[src/rtl/aes_round_ctrl.sv]
// ---------------------------------------------------------------------------
// aes_round_ctrl
//   Sequencer for a byte-serial AES-128/192/256 encryption datapath. One
//   start pulse in IDLE runs one 16-byte block: LOAD (plaintext entry), NR-1
//   ROUND passes with mix-column, one FINAL pass, then PIPE_LAT DRAIN cycles
//   while the last results leave the datapath pipeline, and a one-cycle DONE.
//
//   Parameters
//     NR        number of AES rounds (2..14)
//     PIPE_LAT  datapath latency in cycles from data_in to data_iout (1..7)
//
//   Ports
//     clk            rising-edge clock
//     rst            synchronous active-low reset
//     start          one-cycle request to encrypt a block (honoured in IDLE only)
//     in_ready       datapath accepts a plaintext byte this cycle
//     pld            parallel-load strobe for the parallel-to-serial converter
//     c3             shift-row column select
//     mix_column_en  byte-wide mix-column enable mask
//     key_addr       round-key byte address {round, byte_cnt}
//     last_round     final round, selects the round_key_last_out path
//     out_valid      data_iout carries a ciphertext byte
//     busy           controller is not idle
//     done           one-cycle pulse after the last ciphertext byte
//
//   All outputs are flops. They are computed from the next-state values so
//   that each output lines up with the state it describes in the same cycle.
// ---------------------------------------------------------------------------
module aes_round_ctrl #(
  parameter int NR       = 10,
  parameter int PIPE_LAT = 2
) (
  input  logic       clk,
  input  logic       rst,
  input  logic       start,
  output logic       in_ready,
  output logic       pld,
  output logic [1:0] c3,
  output logic [7:0] mix_column_en,
  output logic [7:0] key_addr,
  output logic       last_round,
  output logic       out_valid,
  output logic       busy,
  output logic       done
);

  typedef enum logic [2:0] {
    ST_IDLE  = 3'd0,
    ST_LOAD  = 3'd1,
    ST_ROUND = 3'd2,
    ST_FINAL = 3'd3,
    ST_DRAIN = 3'd4,
    ST_DONE  = 3'd5
  } state_t;

  localparam logic [3:0] LAST_MID_ROUND = 4'(NR - 1);
  localparam logic [3:0] FINAL_ROUND    = 4'(NR);
  localparam logic [2:0] DRAIN_LAST     = 3'(PIPE_LAT - 1);

  state_t              state_r, state_s;
  logic [3:0]          byte_cnt_r, byte_cnt_s;
  logic [3:0]          round_r, round_s;
  logic [2:0]          drain_cnt_r, drain_cnt_s;
  logic [PIPE_LAT-1:0] final_dly_r;

  logic       in_ready_s, pld_s, last_round_s, busy_s, done_s;
  logic [1:0] c3_s;
  logic [7:0] mix_column_en_s, key_addr_s;

  // Next-state and counter update
  always_comb begin
    state_s     = state_r;
    byte_cnt_s  = byte_cnt_r;
    round_s     = round_r;
    drain_cnt_s = drain_cnt_r;
    case (state_r)
      ST_IDLE: begin
        if (start) begin
          state_s    = ST_LOAD;
          byte_cnt_s = 4'd0;
          round_s    = 4'd0;
        end else begin
          state_s = ST_IDLE;
        end
      end
      ST_LOAD: begin
        byte_cnt_s = byte_cnt_r + 4'd1;
        if (byte_cnt_r == 4'd15) begin
          // Even with NR=2 there is one mix-column round before FINAL.
          state_s = ST_ROUND;
          round_s = 4'd1;
        end else begin
          state_s = ST_LOAD;
        end
      end
      ST_ROUND: begin
        byte_cnt_s = byte_cnt_r + 4'd1;
        if (byte_cnt_r == 4'd15) begin
          if (round_r == LAST_MID_ROUND) begin
            state_s = ST_FINAL;
            round_s = FINAL_ROUND;
          end else begin
            state_s = ST_ROUND;
            round_s = round_r + 4'd1;
          end
        end else begin
          state_s = ST_ROUND;
        end
      end
      ST_FINAL: begin
        byte_cnt_s = byte_cnt_r + 4'd1;
        if (byte_cnt_r == 4'd15) begin
          state_s     = ST_DRAIN;
          drain_cnt_s = 3'd0;
        end else begin
          state_s = ST_FINAL;
        end
      end
      ST_DRAIN: begin
        if (drain_cnt_r == DRAIN_LAST) begin
          state_s = ST_DONE;
        end else begin
          drain_cnt_s = drain_cnt_r + 3'd1;
        end
      end
      ST_DONE: begin
        // A start seen here is dropped; a new block must be requested in IDLE.
        state_s = ST_IDLE;
      end
      default: begin
        state_s = ST_IDLE;
      end
    endcase
  end

  // Output decode from the upcoming state so the flopped outputs match it
  always_comb begin
    in_ready_s      = 1'b0;
    pld_s           = 1'b0;
    c3_s            = 2'b00;
    mix_column_en_s = 8'h00;
    key_addr_s      = 8'h00;
    last_round_s    = 1'b0;
    done_s          = 1'b0;
    busy_s          = (state_s != ST_IDLE);
    case (state_s)
      ST_LOAD: begin
        in_ready_s = 1'b1;
        c3_s       = byte_cnt_s[3:2];
        key_addr_s = {round_s, byte_cnt_s};
      end
      ST_ROUND: begin
        c3_s            = byte_cnt_s[3:2];
        key_addr_s      = {round_s, byte_cnt_s};
        mix_column_en_s = 8'hFF;
        // Converter reloads after every fourth byte (end of a column).
        pld_s           = (byte_cnt_s[1:0] == 2'b11);
      end
      ST_FINAL: begin
        c3_s         = byte_cnt_s[3:2];
        key_addr_s   = {round_s, byte_cnt_s};
        last_round_s = 1'b1;
      end
      ST_DONE: begin
        done_s = 1'b1;
      end
      default: begin
        in_ready_s = 1'b0;
      end
    endcase
  end

  // State, counters and registered outputs
  always_ff @(posedge clk) begin
    if (!rst) begin
      state_r       <= ST_IDLE;
      byte_cnt_r    <= 4'd0;
      round_r       <= 4'd0;
      drain_cnt_r   <= 3'd0;
      in_ready      <= 1'b0;
      pld           <= 1'b0;
      c3            <= 2'b00;
      mix_column_en <= 8'h00;
      key_addr      <= 8'h00;
      last_round    <= 1'b0;
      busy          <= 1'b0;
      done          <= 1'b0;
    end else begin
      state_r       <= state_s;
      byte_cnt_r    <= byte_cnt_s;
      round_r       <= round_s;
      drain_cnt_r   <= drain_cnt_s;
      in_ready      <= in_ready_s;
      pld           <= pld_s;
      c3            <= c3_s;
      mix_column_en <= mix_column_en_s;
      key_addr      <= key_addr_s;
      last_round    <= last_round_s;
      busy          <= busy_s;
      done          <= done_s;
    end
  end

  // out_valid tracks FINAL through a PIPE_LAT-deep delay line (the datapath latency)
  generate
    if (PIPE_LAT == 1) begin : g_dly_one
      // Single-stage delay line
      always_ff @(posedge clk) begin
        if (!rst) begin
          final_dly_r <= 1'b0;
        end else begin
          final_dly_r <= (state_r == ST_FINAL);
        end
      end
    end else begin : g_dly_multi
      // Multi-stage delay line, bit k is FINAL delayed by k+1 cycles
      always_ff @(posedge clk) begin
        if (!rst) begin
          final_dly_r <= '0;
        end else begin
          final_dly_r <= {final_dly_r[PIPE_LAT-2:0], (state_r == ST_FINAL)};
        end
      end
    end
  endgenerate

  assign out_valid = final_dly_r[PIPE_LAT-1];

endmodule

[config.mk]
export PLATFORM = ihp-sg13g2
export DESIGN_NAME = aes_round_ctrl
export DESIGN_NICKNAME = d
export VERILOG_FILES = /design/src/rtl/aes_round_ctrl.sv
export SDC_FILE = /design/constraint.sdc
export NUM_CORES = 1
export LEC_CHECK = 0
export BUFFER_PORTS_ARGS = -buffer_cell sg13g2_buf_2
export CORE_MARGIN = 20
export CORE_UTILIZATION = 55
export DETAILED_ROUTE_END_ITERATION = 7
export PLACE_DENSITY = 0.81
export SLEW_MARGIN = 20
export SYNTH_ARGS = -nofsm -noshare
export SYNTH_HDL_FRONTEND = slang
export SYNTH_SLANG_ARGS = --single-unit
[constraint.sdc]
create_clock -name clk -period 2.1 [get_ports clk]
set_input_delay 0.525 -clock clk [delete_from_list [all_inputs] [get_ports clk]]
set_output_delay 0.525 -clock clk [all_outputs]
set_load 0.01 [all_outputs]
======== After elaboration in Yosys (flattened, before gate mapping) ========
Index checks and enable logic that the tools add are counted.
storage, ports and cells
  flip-flop bits (word level) ............. 39
  input port bits ......................... 3
  output and inout bits ................... 24
  logic and storage cells ................. 59
cells by class
  $add $sub $neg .......................... 3
  equality and inequality tests ........... 14
  muxes and demuxes ....................... 21
  reduce and logical (&&, ||, !) cells .... 8
operators with widths
  operator               number
  $mux W4                5
  $mux W3                5
  $pmux W3 S5            1
  $eq A3 B2 Y1 const B   4
  $pmux W4 S3            1
  $eq A3 B1 Y1 const B   3
  $add A4 B1 Y4 const B  2
  $eq A4 B4 Y1 const B   2
  $mux W8                1
  $pmux W4 S2            1
  $eq A3 B3 Y1 const B   2
  $pmux W3 S2            1
  $reduce_or A3 Y1       2
  $mux W1                5
  $ne A2 B2 Y1 const B   2
  $reduce_and A2 Y1      2
  $add A3 B1 Y3 const B  1
  $logic_not A3 Y1       1
  $reduce_and A3 Y1      1
  $reduce_bool A3 Y1     1
  $eq A2 B2 Y1 const B   1
  $mux W2                1
  $reduce_bool A2 Y1     1

======== Longest topological paths before layout ========
Gate-level depths: netlist of run 1.
  depth in word-level cells ............... 7
  gate-level depth with buffers ........... 6

======== Worst setup path after synthesis of run 1 ========
Ideal clock, no wire load.
  path kind ............................... input -> register
  start ................................... input rst
  end ..................................... register pld
  arrival time ............................ 1.221 ns
  required time ........................... 1.982 ns
  path slack .............................. 0.761 ns
  cell stages on the path ................. 5
  cells stage by stage .................... buf_1 -> nand2b_1 -> or4_1 -> a221oi_1 -> and3_1
on the way
  longest elaborated chain between the ends .. 1
RTL lines
  item                                line  source
  from (decl)                         34    input logic rst,
  $reduce_and A2 Y1 (no source line)  n/a
  to (signal assigned)                194   pld <= pld_s;
  to (decl)                           37    output logic pld,
Every way passes these cells.
A chain may end at the register's enable or synchronous reset.

======== Worst setup path in the final report of run 1 ========
  start ................................... register byte_cnt_r[0]
  end ..................................... register key_addr[6]
on the way
  longest elaborated chain between the ends .. 6
RTL lines
  item                                          line         source
  from (decl)                                   61           logic [3:0] byte_cnt_r, byte_cnt_s;
  from (signal assigned)                        190          byte_cnt_r <= byte_cnt_s;
  $eq A4 B4 Y1 (*)                              88, 98, 112
  $mux W3, or another cell as far along         112          if (byte_cnt_r == 4'd15) begin
  $pmux W3 S5                                   76           case (state_r)
  $eq A3 B2 Y1 or $eq A3 B1 Y1 (tied branches)  146          case (state_s)
  $reduce_or A3 Y1 (no source line)             n/a
  $reduce_and A2 Y1 (no source line)            n/a
  to (signal assigned)                          197          key_addr <= key_addr_s;
  to (decl)                                     40           output logic [7:0] key_addr,
Every way passes the cells marked *; elsewhere a longest branch is shown, timed or not.

==> impl_results.md, run 1 <==
- Die outline height: ~110 µm
- Pwr Density: approximately 350 mW/mm²
- ANT nets after route: 0
- Synthesized instance count: ~160
- Mapped Area: 0.00269 mm²
- Crit Path Class: reg -> reg
- Fmax: ~690 MHz
- Post-CTS setup-driven buffer insertion count: 0
- Worst Tran Pin Value: roughly 0.44 ns
- Clock tree from TritonCTS: done
- Fin util: a little under three quarters
- Register area: between 0.001 and 0.0015 mm²
- Synth top area cells: dfrbpq_1, buf_1, a21oi_1
- Wire per inst: about 22 µm
- Compound-Gate Fraction of Synth Area: 12.5%
- XOR/XNOR Fraction of Synth Area: 0%
- Placer congestion estimate: approximately 0.51
- Warnings from Yosys: 1
- CTS Buf Count: 9
- Fin Clk Skew: around 0.0052 ns
- Final setup TNS: 0 ns
- Clock sink count: 30
- Total track usage: between 5 and 6%
- Filler cell count: about 220
- Metal3 wire length: 1.97 mm
- Dominant cell type by area after synthesis: dfrbpq_1
- Post-CTS Resized: 0
- H-tree depth: 3
- Distinct cell type count after synthesis: 26
- Global route overflow: 0
- I/O pin cnt: 27
- Worst Hold Class: reg -> reg
- Simple-gate area share of the yosys netlist: between 20 and 25%
- Status: completed
- RSZ-0062 raised after global routing: false
- Synth top area share: 54.7%
- Clock transition at the registers of the reported paths: approximately 0.040 ns
- Max-cap violations: 0
- Hold_ws: 0.266 ns
- Core area: 0.00447 mm²
- Multi-input gate area: approximately 0.0011 mm²
- # rows: 17
- Vias in the first global route: approximately 1200
- Number of synthesized register bits: 30
- Startpoint Class: register
- Fin crit share: a little under 70%
- Starting density of the core: 60.1%
- Layout cell share with drive strength beyond 1: between 15 and 20%
- Max-slew headroom: 82.6%
- Clock latency on the worst-skew pair: around 0.21 ns
- Slew Limit Fails: 0
- CP endpoint kind: register
- TritonRoute pass-1 iters: 4
- Post-DP HPWL: between 3 and 4 mm
- Area grow syn2layout: 19.7%
- Largest net degree at the start of global routing: 9
- WP data arrival: ~1.5 ns
- Final setup viols: 0
- Tap cell count: 0
- Cts hold-fix bufs: 0
- Worst Path Max Fanout: 8
- Vias per cell: about 5.6
- Max-fanout violation count: 0
- Routed wire length: approximately 4.7 mm
- Largest family of logic cells by synthesized area: simple AND/OR/NAND/NOR gates
- Metal4 routed WL: 243 µm
- Critical Path RT: 2.17 ns
- Ant diodes: 0
- DIE AREA: 0.0121 mm²
- Initial antenna violation count: 0
- Final hold vios: 0
- Maximum VDD drop: ~0.0037 V
- Fin crit period: between 1 and 1.5 ns
- Root buffer cell: buf_4
- Die Wd: 110 µm
- IO Port Bufs: 26
- Mapped Avg Cell Area: 16.9 µm²
- Setup WS post-layout: 0.646 ns
- Remaining routing DRC violations: 0
- Post-synthesis mux area share: about 2.1%
- Metal2 WL: roughly 2.5 mm
- DP Worst Slack: around 0.62 ns
- Layout net count: 220
- Clock buffer depth: 2
- DR vias: ~1200
- Register area share after synthesis: 54.7%
- Pleak: 90.4 nW
- First-pass GRT wire length: 7.68 mm
- 1st-iter DRT viols: about 140
worst paths after layout:
| kind | from | slack (ns) | cells past startpoint | to |
|---|---|---|---|---|
| worst max register to register | byte_cnt_r[0] | 0.65 | 4 | key_addr[6] |
| worst min-delay path | final_dly_r[0] | 0.27 | 1 | final_dly_r[1] |
| worst max-delay path | byte_cnt_r[0] | 0.65 | 4 | key_addr[6] |
| worst min register to register | final_dly_r[0] | 0.27 | 1 | final_dly_r[1] |
report_power, final:
group | internal [mW] | switching, mW
clock network | 0.159 | 0.127
registers | 0.781 | 0.00467
logic | 0.0169 | 0.0322
kinds of logic after synthesis:
group,Yosys count
mux,3
compound gates,32
flops,30
simple gates,71
other cells,1
buf+inv,22
flip-flops by register name (all words and copies together) (netlist names):
name	cells
busy	1
last_round	1
mix_column_en	1
done	1
pld	1
key_addr	7
c3	1
byte_cnt_r	4
drain_cnt_r	3
in_ready	1
state_r	3
final_dly_r	2
round_r	4
through the flow:
| step | cells | instance area [µm²] | power (mW) |
|---|---|---|---|
| detailed placement | 206 | 3080 | 0.842 |
| finish | 217 | 3220 | 1.12 |
| CTS | 217 | 3220 | 1.13 |
| floorplan | 188 | 2900 | 0.828 |
| global route | 217 | 3220 | 1.16 |
| global placement | 206 | 3080 | 0.840 |
final cells by class:
class                   count  share of cell area, %
flip-flops and latches     30                   45.7
multi-input cells         106                   33.0
repair buffers             35                   9.36
tie cells                  30                   6.76
clock buffers               9                   4.06
inverters                   5                  0.846
clock inverters             2                  0.338
cell usage in the layout (no fill, tap or decap), types with 6 or more instances in the layout:
cell type	synthesis	final
dfrbpq_1	30	30
tiehi	1	30
nand2b_1	9	9
nor2b_1	6	6
nand2_1	6	6
buf_2	0	26
a21oi_1	11	11
buf_4	0	9
buf_1	17	9
o21ai_1	8	8
and2_1	7	7
nor2_1	13	13
inv_1	5	7
critical path, stage by stage (launching register included):
cell and delay [ns]:
dfrbpq_1 0.26, nand4_1 0.36, nor3_1 0.33, nand4_1 0.21, a221oi_1 0.17
Yosys cell counts, drive strengths merged:
library cell / count
a21o: 3
a21oi: 11
a221oi: 5
a22oi: 5
and2: 7
and3: 3
and4: 1
buf: 17
dfrbpq: 30
inv: 5
mux2: 3
nand2: 6
nand2b: 9
nand3: 5
nand3b: 5
nand4: 4
nor2: 13
nor2b: 6
nor3: 5
nor4: 2
o21ai: 8
or2: 2
or3: 2
or4: 1
tiehi: 1
layer usage:
| metal | GRT usage, % | vias to the layer above | share of wire [%] |
|---|---|---|---|
| Metal5 | 0 | - | 0 |
| Metal4 | 0.118 | 0 | 5.1 |
| Metal3 | 8.80 | 38 | 42 |
| Metal2 | 15.4 | 529 | 53 |
| Metal1 | - | 659 | - |
Note: power is estimated with default switching activity, not from simulation.
==> run 2, diff against run 1 <==
--- a/config.mk
+++ b/config.mk
@@ -5,9 +5,10 @@
 export SDC_FILE = /design/constraint.sdc
 export NUM_CORES = 1
 export LEC_CHECK = 0
+export ABC_AREA = 1
 export BUFFER_PORTS_ARGS = -buffer_cell sg13g2_buf_2
 export CORE_MARGIN = 20
-export CORE_UTILIZATION = 55
+export CORE_UTILIZATION = 54
 export DETAILED_ROUTE_END_ITERATION = 7
 export PLACE_DENSITY = 0.81
 export SLEW_MARGIN = 20
==> constraint.sdc (replaced) <==
create_clock -name clk -period 1.34 [get_ports clk]
set_input_delay 0.335 -clock clk [delete_from_list [all_inputs] [get_ports clk]]
set_output_delay 0.335 -clock clk [all_outputs]
set_load 0.01 [all_outputs]
==> run 2 against run 1 <==
Effect of this change: first-iteration DRC count is 59% lower; sequential cell count unchanged; clock skew increased by 0.0021 ns; via count decreased by 9.3%; routed wire length fell by 18%; die area fell by 3.1%; critical path type unchanged; highest routed layer unchanged.
==> impl_results.md, run 2 <==
- Synth top area share: 58.5% (+3.9 points)
- Die Wd: 108 µm (-1.6%)
- Maximum VDD drop: 0.00406 V (+9.4%)
- Compound-Gate Fraction of Synth Area: 7.44% (-5.1 points)
- Post-DP HPWL: 3.15 mm (-15%)
- Layout cell share with drive strength beyond 1: 19.9% (+3.3 points)
- Warnings from Yosys: 1 (unchanged)
- Worst Path Max Fanout: 4 (-4)
- Pwr Density: 533 mW/mm² (+53%)
- DIE AREA: 0.0117 mm² (-3.1%)
- First-pass GRT wire length: 6.23 mm (-19%)
- Mapped Avg Cell Area: 15.8 µm² (-6.6%)
- Biggest register: key_addr
- Remaining routing DRC violations: 0 (unchanged)
- Vias per cell: 5.03 (-11%)
- Critical Path RT: 1.43 ns (-0.74 ns)
- WP data arrival: 1.33 ns (-0.19 ns)
- Clock tree from TritonCTS: done
- Die outline height: 108 µm (-1.6%)
- Fin crit share: 92.2% (+23 points)
- Fin Clk Skew: 0.00733 ns (+0.00211 ns)
- 1st-iter DRT viols: 59 (-59%)
- FF-to-FF setup slack: 0.10 ns (-0.54 ns)
- DR vias: 1112 (-9.3%)
- Distinct cell type count after synthesis: 21 (-19%)
- Filler cell count: 200 (-9.9%)
- Clock buffer depth: 2 (unchanged)
- Initial antenna violation count: 0 (unchanged)
- Startpoint Class: register
- Crit Path Class: reg -> reg
- I/O pin cnt: 27 (unchanged)
- Mapped Area: 0.00251 mm² (-6.6%)
- Starting density of the core: 57.7% (-2.4 points)
- Post-synth top flop: dfrbpq_1
- Largest net degree at the start of global routing: 9 (unchanged)
- Fmax: 810 MHz (+18%)
- Pleak: 98.1 nW (+8.5%)
- ANT nets after route: 0 (unchanged)
- Synth top cells by count: dfrbpq_1, nor2_1, nand2_1
- Global route overflow: 0 (unchanged)
- Final hold vios: 0 (unchanged)
- Synthesized instance count: 159 (unchanged)
- Area grow syn2layout: 20.4%
- # rows: 17 (unchanged)
- Routed wire length: 3.89 mm (-18%)
- Top-count cell post-synth: dfrbpq_1
- Final setup TNS: 0 ns (unchanged)
- Register area share after synthesis: 58.5% (+3.9 points)
- IO Port Bufs: 26 (unchanged)
- Max-cap violations: 0 (unchanged)
- Commonest non-fill, non-tap cell in the layout: buf_2
- Dpl cells: 207 (+0.49%)
- CTS Buf Count: 9 (unchanged)
- Total track usage: 4.89% (-0.98 points)
- Simple-gate area share of the yosys netlist: 24.1% (-0.70 points)
- Ant diodes: 0 (unchanged)
- CP endpoint kind: register
- Vias in the first global route: 1028 (-15%)
- Slew Limit Fails: 0 (unchanged)
- Wire per inst: 17.6 µm (-19%)
- Most frequent cells in the layout: buf_2, dfrbpq_1, tiehi, nor2_1, nand2_1
- Synth top area cells: dfrbpq_1, nor2_1, nand2_1
- Final setup viols: 0 (unchanged)
- Worst Tran Pin Value: 0.208 ns (-0.228 ns)
- Post-synthesis mux area share: 0% (-2.1 points)
- Dominant cell type by area after synthesis: dfrbpq_1
- Fin crit period: 1.24 ns (-0.219 ns)
- Tap cell count: 0 (unchanged)
- Regs by FF count: key_addr x7, byte_cnt_r x4, round_r x4
- Clock transition at the registers of the reported paths: 0.04 ns (about the same)
- TritonRoute pass-1 iters: 4 (unchanged)
- XOR/XNOR Fraction of Synth Area: 1.73% (+1.7 points)
- Layout net count: 224 (+1.8%)
- Largest register FFs: 7 (unchanged)
- Placer congestion estimate: 0.550 (+8.5%)
- Worst Hold Class: reg -> reg
- Status: completed
- Largest family of logic cells by synthesized area: simple AND/OR/NAND/NOR gates
- H-tree depth: 3 (unchanged)
- Max-slew headroom: 91.7% (+9.1 points)
- Core area: 0.00435 mm² (-2.8%)
- Post-CTS Resized: 0 (unchanged)
- Root buffer cell: buf_2
- Max-fanout violation count: 0 (unchanged)
- Layout Cells excl Fill: 221 (+1.8%)
- Number of synthesized register bits: 30 (unchanged)
- Clock sink count: 30 (unchanged)
- Clock latency on the worst-skew pair: 0.23 ns (+0.02 ns)
-- run 2: cell type report --
class / count / area [µm²] / share of cell area (%)
repair buffers: 32 / 281 / 9.30
inverters: 22 / 125 / 4.14
tie cells: 30 / 218 / 7.20
flip-flops and latches: 30 / 1470 / 48.6
clock inverters: 2 / 10.9 / 0.360
multi-input cells: 96 / 836 / 27.7
clock buffers: 9 / 81.6 / 2.70
-- run 2: what timing repair did --
item | CTS | global route
hold endpoints to repair | 0 | 0
setup endpoints to repair | 0 | 7
setup buffers | 0 | 3
hold buffers | 0 | 0
-- run 2: worst paths after layout --
check,start,end,depth (start not counted)
max reg2reg,byte_cnt_r[0],last_round,7
max,byte_cnt_r[0],last_round,7
min reg2reg,final_dly_r[0],final_dly_r[1],2
min,final_dly_r[0],final_dly_r[1],2
-- run 2: logic make-up after synthesis --
kind of cell	count (synthesis)
simple gates	73
buf+inv	32
flops	30
compound gates	20
xor+xnor	3
other cells	1
-- run 2: power by group --
group	internal, mW	total [mW]	switching, mW
clock network	0.135	0.317	0.182
logic	0.0205	0.0688	0.0484
registers	1.22	1.23	0.00402
-- run 2: per-layer routing --
layer	part of all wire [%]	routed length [µm]	vias to the layer above	track usage [%]
Metal5	0	0	-	0
Metal1	-	-	610	-
Metal2	54	2100	472	13.0
Metal4	3.3	127	0	0
Metal3	43	1660	30	7.32
-- run 2: stage by stage --
step	utilization, %	power [mW]	instance area, µm²	worst slack (ns)	hold slack (ns)
after global routing	69.5	1.68	3020	-0.0244	0.255
after detailed placement	66.8	1.31	2910	0.103	0.245
after global placement	66.8	1.31	2910	0.159	0.246
final	69.5	1.61	3020	0.105	0.257
after floorplan	-	1.29	2720	0.289	0.239
after CTS	69.0	1.63	3000	0.0950	0.258
-- run 2: critical path, cell delays in order (launching register included) --
cell      delay [ns]
dfrbpq_1        0.22
nand2_2         0.11
nor3_2          0.16
buf_2           0.12
nand4_1         0.14
o21ai_1         0.20
inv_2           0.07
nor3_1          0.09
==> run 3, diff against run 2 <==
--- a/config.mk
+++ b/config.mk
@@ -6,11 +6,12 @@
 export NUM_CORES = 1
 export LEC_CHECK = 0
 export ABC_AREA = 1
-export BUFFER_PORTS_ARGS = -buffer_cell sg13g2_buf_2
 export CORE_MARGIN = 20
-export CORE_UTILIZATION = 54
+export CORE_UTILIZATION = 55
 export DETAILED_ROUTE_END_ITERATION = 7
-export PLACE_DENSITY = 0.81
+export DONT_BUFFER_PORTS = 1
+export GPL_TIMING_DRIVEN = 0
+export PLACE_DENSITY = 0.75
 export SLEW_MARGIN = 20
 export SYNTH_ARGS = -nofsm -noshare
 export SYNTH_HDL_FRONTEND = slang
==> run 3 against run 2 <==
Effect of this change: maximum frequency grew 0.92%; routed wire length is 5.7% higher; count of clock-buffer cells in the layout stayed put; global-route usage increased by 0.34 points; register-to-register slack about the same; cell count decreased by 7.7%.
==> impl_results.md, run 3 (synthesized netlist as in run 2, its figures left out) <==
- Regs by FF count: key_addr x7, byte_cnt_r x4, round_r x4
- Wire per inst: 20.2 µm (+14%)
- DR vias: 1071 (-3.7%)
- I/O pin cnt: 27 (unchanged)
- Global route overflow: 0 (unchanged)
- Worst Hold Class: in -> reg
- Family with the most delay on the worst path: simple AND/OR/NAND/NOR gates
- Worst Tran Pin Value: 0.202 ns (-0.00563 ns)
- First-pass GRT wire length: 6.08 mm (-2.4%)
- Clock transition at the registers of the reported paths: 0.05 ns (about the same)
- Status: completed
- CTS Buf Count: 9 (unchanged)
- FF-to-FF setup slack: 0.12 ns (about the same)
- Max-slew headroom: 91.9% (+0.22 points)
- Remaining routing DRC violations: 0 (unchanged)
- Clock sink count: 30 (unchanged)
- Worst r2r src: byte_cnt_r[0]
- Area grow syn2layout: 14.5%
- Most frequent CP cell: nand2_2
- Filler cell count: 228 (+14%)
- DIE AREA: 0.0116 mm² (-1.1%)
- Fin Clk Skew: 0.00649 ns (-0.000844 ns)
- Vias in the first global route: 963 (-6.3%)
- Fmax: 817 MHz (+0.92%)
- Worst path cell trace: nand2_2, nor3_2, buf_4, inv_2, nand2_2, nand3_1, nand2_2, inv_2, nor2_2, buf_8, nor2_1
- Worst Path Max Fanout: 8 (+4)
- # rows: 17 (unchanged)
- Total track usage: 5.23% (+0.34 points)
- Max-cap violations: 0 (unchanged)
- Fin crit share: 91.3% (-0.84 points)
- Largest register FFs: 7 (unchanged)
- Slowest CP cell: dfrbpq_1
- Endpoint of the worst register-to-register path: key_addr[6]
- CP endpoint: key_addr[6]
- Fin crit period: 1.22 ns (-0.0113 ns)
- Root buffer cell: buf_2
- Pleak: 98.6 nW (+0.51%)
- Slew Limit Fails: 0 (unchanged)
- Metal3 wire length: 1.73 mm (+3.9%)
- Tap cell count: 0 (unchanged)
- Clock latency on the worst-skew pair: 0.24 ns (about the same)
- Final Power: 1.62 mW (+0.54%)
- Vias per cell: 5.25 (+4.3%)
- WP buf/inv: 4 (+2)
- Maximum VDD drop: 0.00694 V (+71%)
- Metal2 WL: 2.14 mm (+1.8%)
- Metal4 routed WL: 245 µm (+93%)
- Post-DP HPWL: 3.34 mm (+6.0%)
- CP startpoint: byte_cnt_r[0]
- CP max stage delay: 0.22 ns (about the same)
- 1st-iter DRT viols: 75 (+27%)
- Routed wire length: 4.11 mm (+5.7%)
- Placer congestion estimate: 0.473 (-14%)
- Biggest register: key_addr
- Most frequent cells in the layout: dfrbpq_1, tiehi, nor2_1, nand2_1, inv_1
- Largest net degree at the start of global routing: 9 (unchanged)
- IO Port Bufs: 0 (-100%)
- Clock tree from TritonCTS: done
- Core area: 0.00432 mm² (-0.71%)
- Max-fanout violation count: 0 (unchanged)
- Final setup viols: 0 (unchanged)
- Critical Path RT: 1.46 ns (+0.03 ns)
- Final hold vios: 0 (unchanged)
- Initial antenna violation count: 0 (unchanged)
- Layout net count: 207 (-7.6%)
- TritonRoute pass-1 iters: 4 (unchanged)
- Layout cell share with drive strength beyond 1: 9.31% (-11 points)
- Pwr Density: 564 mW/mm² (+5.7%)
- Ant diodes: 0 (unchanged)
- CP endpoint kind: register
- WP data arrival: 1.34 ns (about the same)
- Crit Path Class: reg -> reg
- Starting density of the core: 58.2% (+0.41 points)
- Worst R2R Path Depth: 11 (+4)
- ANT nets after route: 0 (unchanged)
- Startpoint Class: register
- WP depth: 11 (+4)
- Clock buffer depth: 2 (unchanged)
- Fin util: 66.6% (-2.9 points)
- Die outline height: 108 µm (-0.57%)
- H-tree depth: 3 (unchanged)
- Die Wd: 108 µm (-0.57%)
[run 3: layout make-up]
type	instances	area, µm²	share of cell area [%]
Sequential cell	30	1470	51.1
Multi-Input combinational cell	96	836	29.1
Tie cell	30	218	7.58
Inverter	22	125	4.36
Clock buffer	9	81.6	2.84
Buffer	10	72.6	2.53
Timing Repair Buffer	5	59.9	2.08
Clock inverter	2	10.9	0.379
[run 3: worst register-to-register path: stages, from the launching register on]
cell      delay (ns)
dfrbpq_1        0.22
nand2_2         0.11
nor3_2          0.12
buf_4           0.14
inv_2           0.04
nand2_2         0.03
nand3_1         0.13
nand2_2         0.07
inv_2           0.04
nor2_2          0.07
buf_8           0.10
nor2_1          0.03
[run 3: what timing repair did]
item | in CTS | in global routing
gates resized for setup | 0 | 2
endpoints found under the hold margin | 0 | 0
hold buffers | 0 | 0
setup endpoints to repair | 0 | 16
setup buffers | 0 | 3
[run 3: worst min path at each step]
stage,startpoint,to,slack (ns),cells past startpoint
final,rst,final_dly_r[1],0.18,2
after global routing,rst,round_r[0],0.16,1
after CTS,rst,final_dly_r[1],0.18,2
after detailed placement,final_dly_r[0],final_dly_r[1],0.25,2
after global placement,final_dly_r[0],final_dly_r[1],0.24,2
after floorplan,final_dly_r[0],final_dly_r[1],0.24,2
[run 3: power breakdown]
part           total (mW)  internal, mW  switching (mW)
clock               0.328         0.135           0.192
combinational      0.0652        0.0198          0.0453
sequential           1.23          1.22         0.00646
total                1.62          1.38           0.244
[run 3: metal layers]
layer | global-route usage (%) | part of all wire, % | up-vias
Metal1 | - | - | 575
Metal2 | 14.2 | 52 | 452
Metal3 | 7.58 | 42 | 44
Metal4 | 0 | 6.0 | 0
Metal5 | 0 | 0 | -
[run 3: per-stage QoR]
stage	setup WS, ns	TNS, ns	instances	cell area (µm²)	hold slack, ns
after floorplan	0.289	0	188	2720	0.239
after global placement	0.103	0	188	2720	0.243
after CTS	0.0140	0	201	2830	0.176
after detailed placement	0.0268	0	190	2740	0.253
after global routing	-0.0185	-0.0680	204	2870	0.155
final	0.116	0	204	2870	0.184
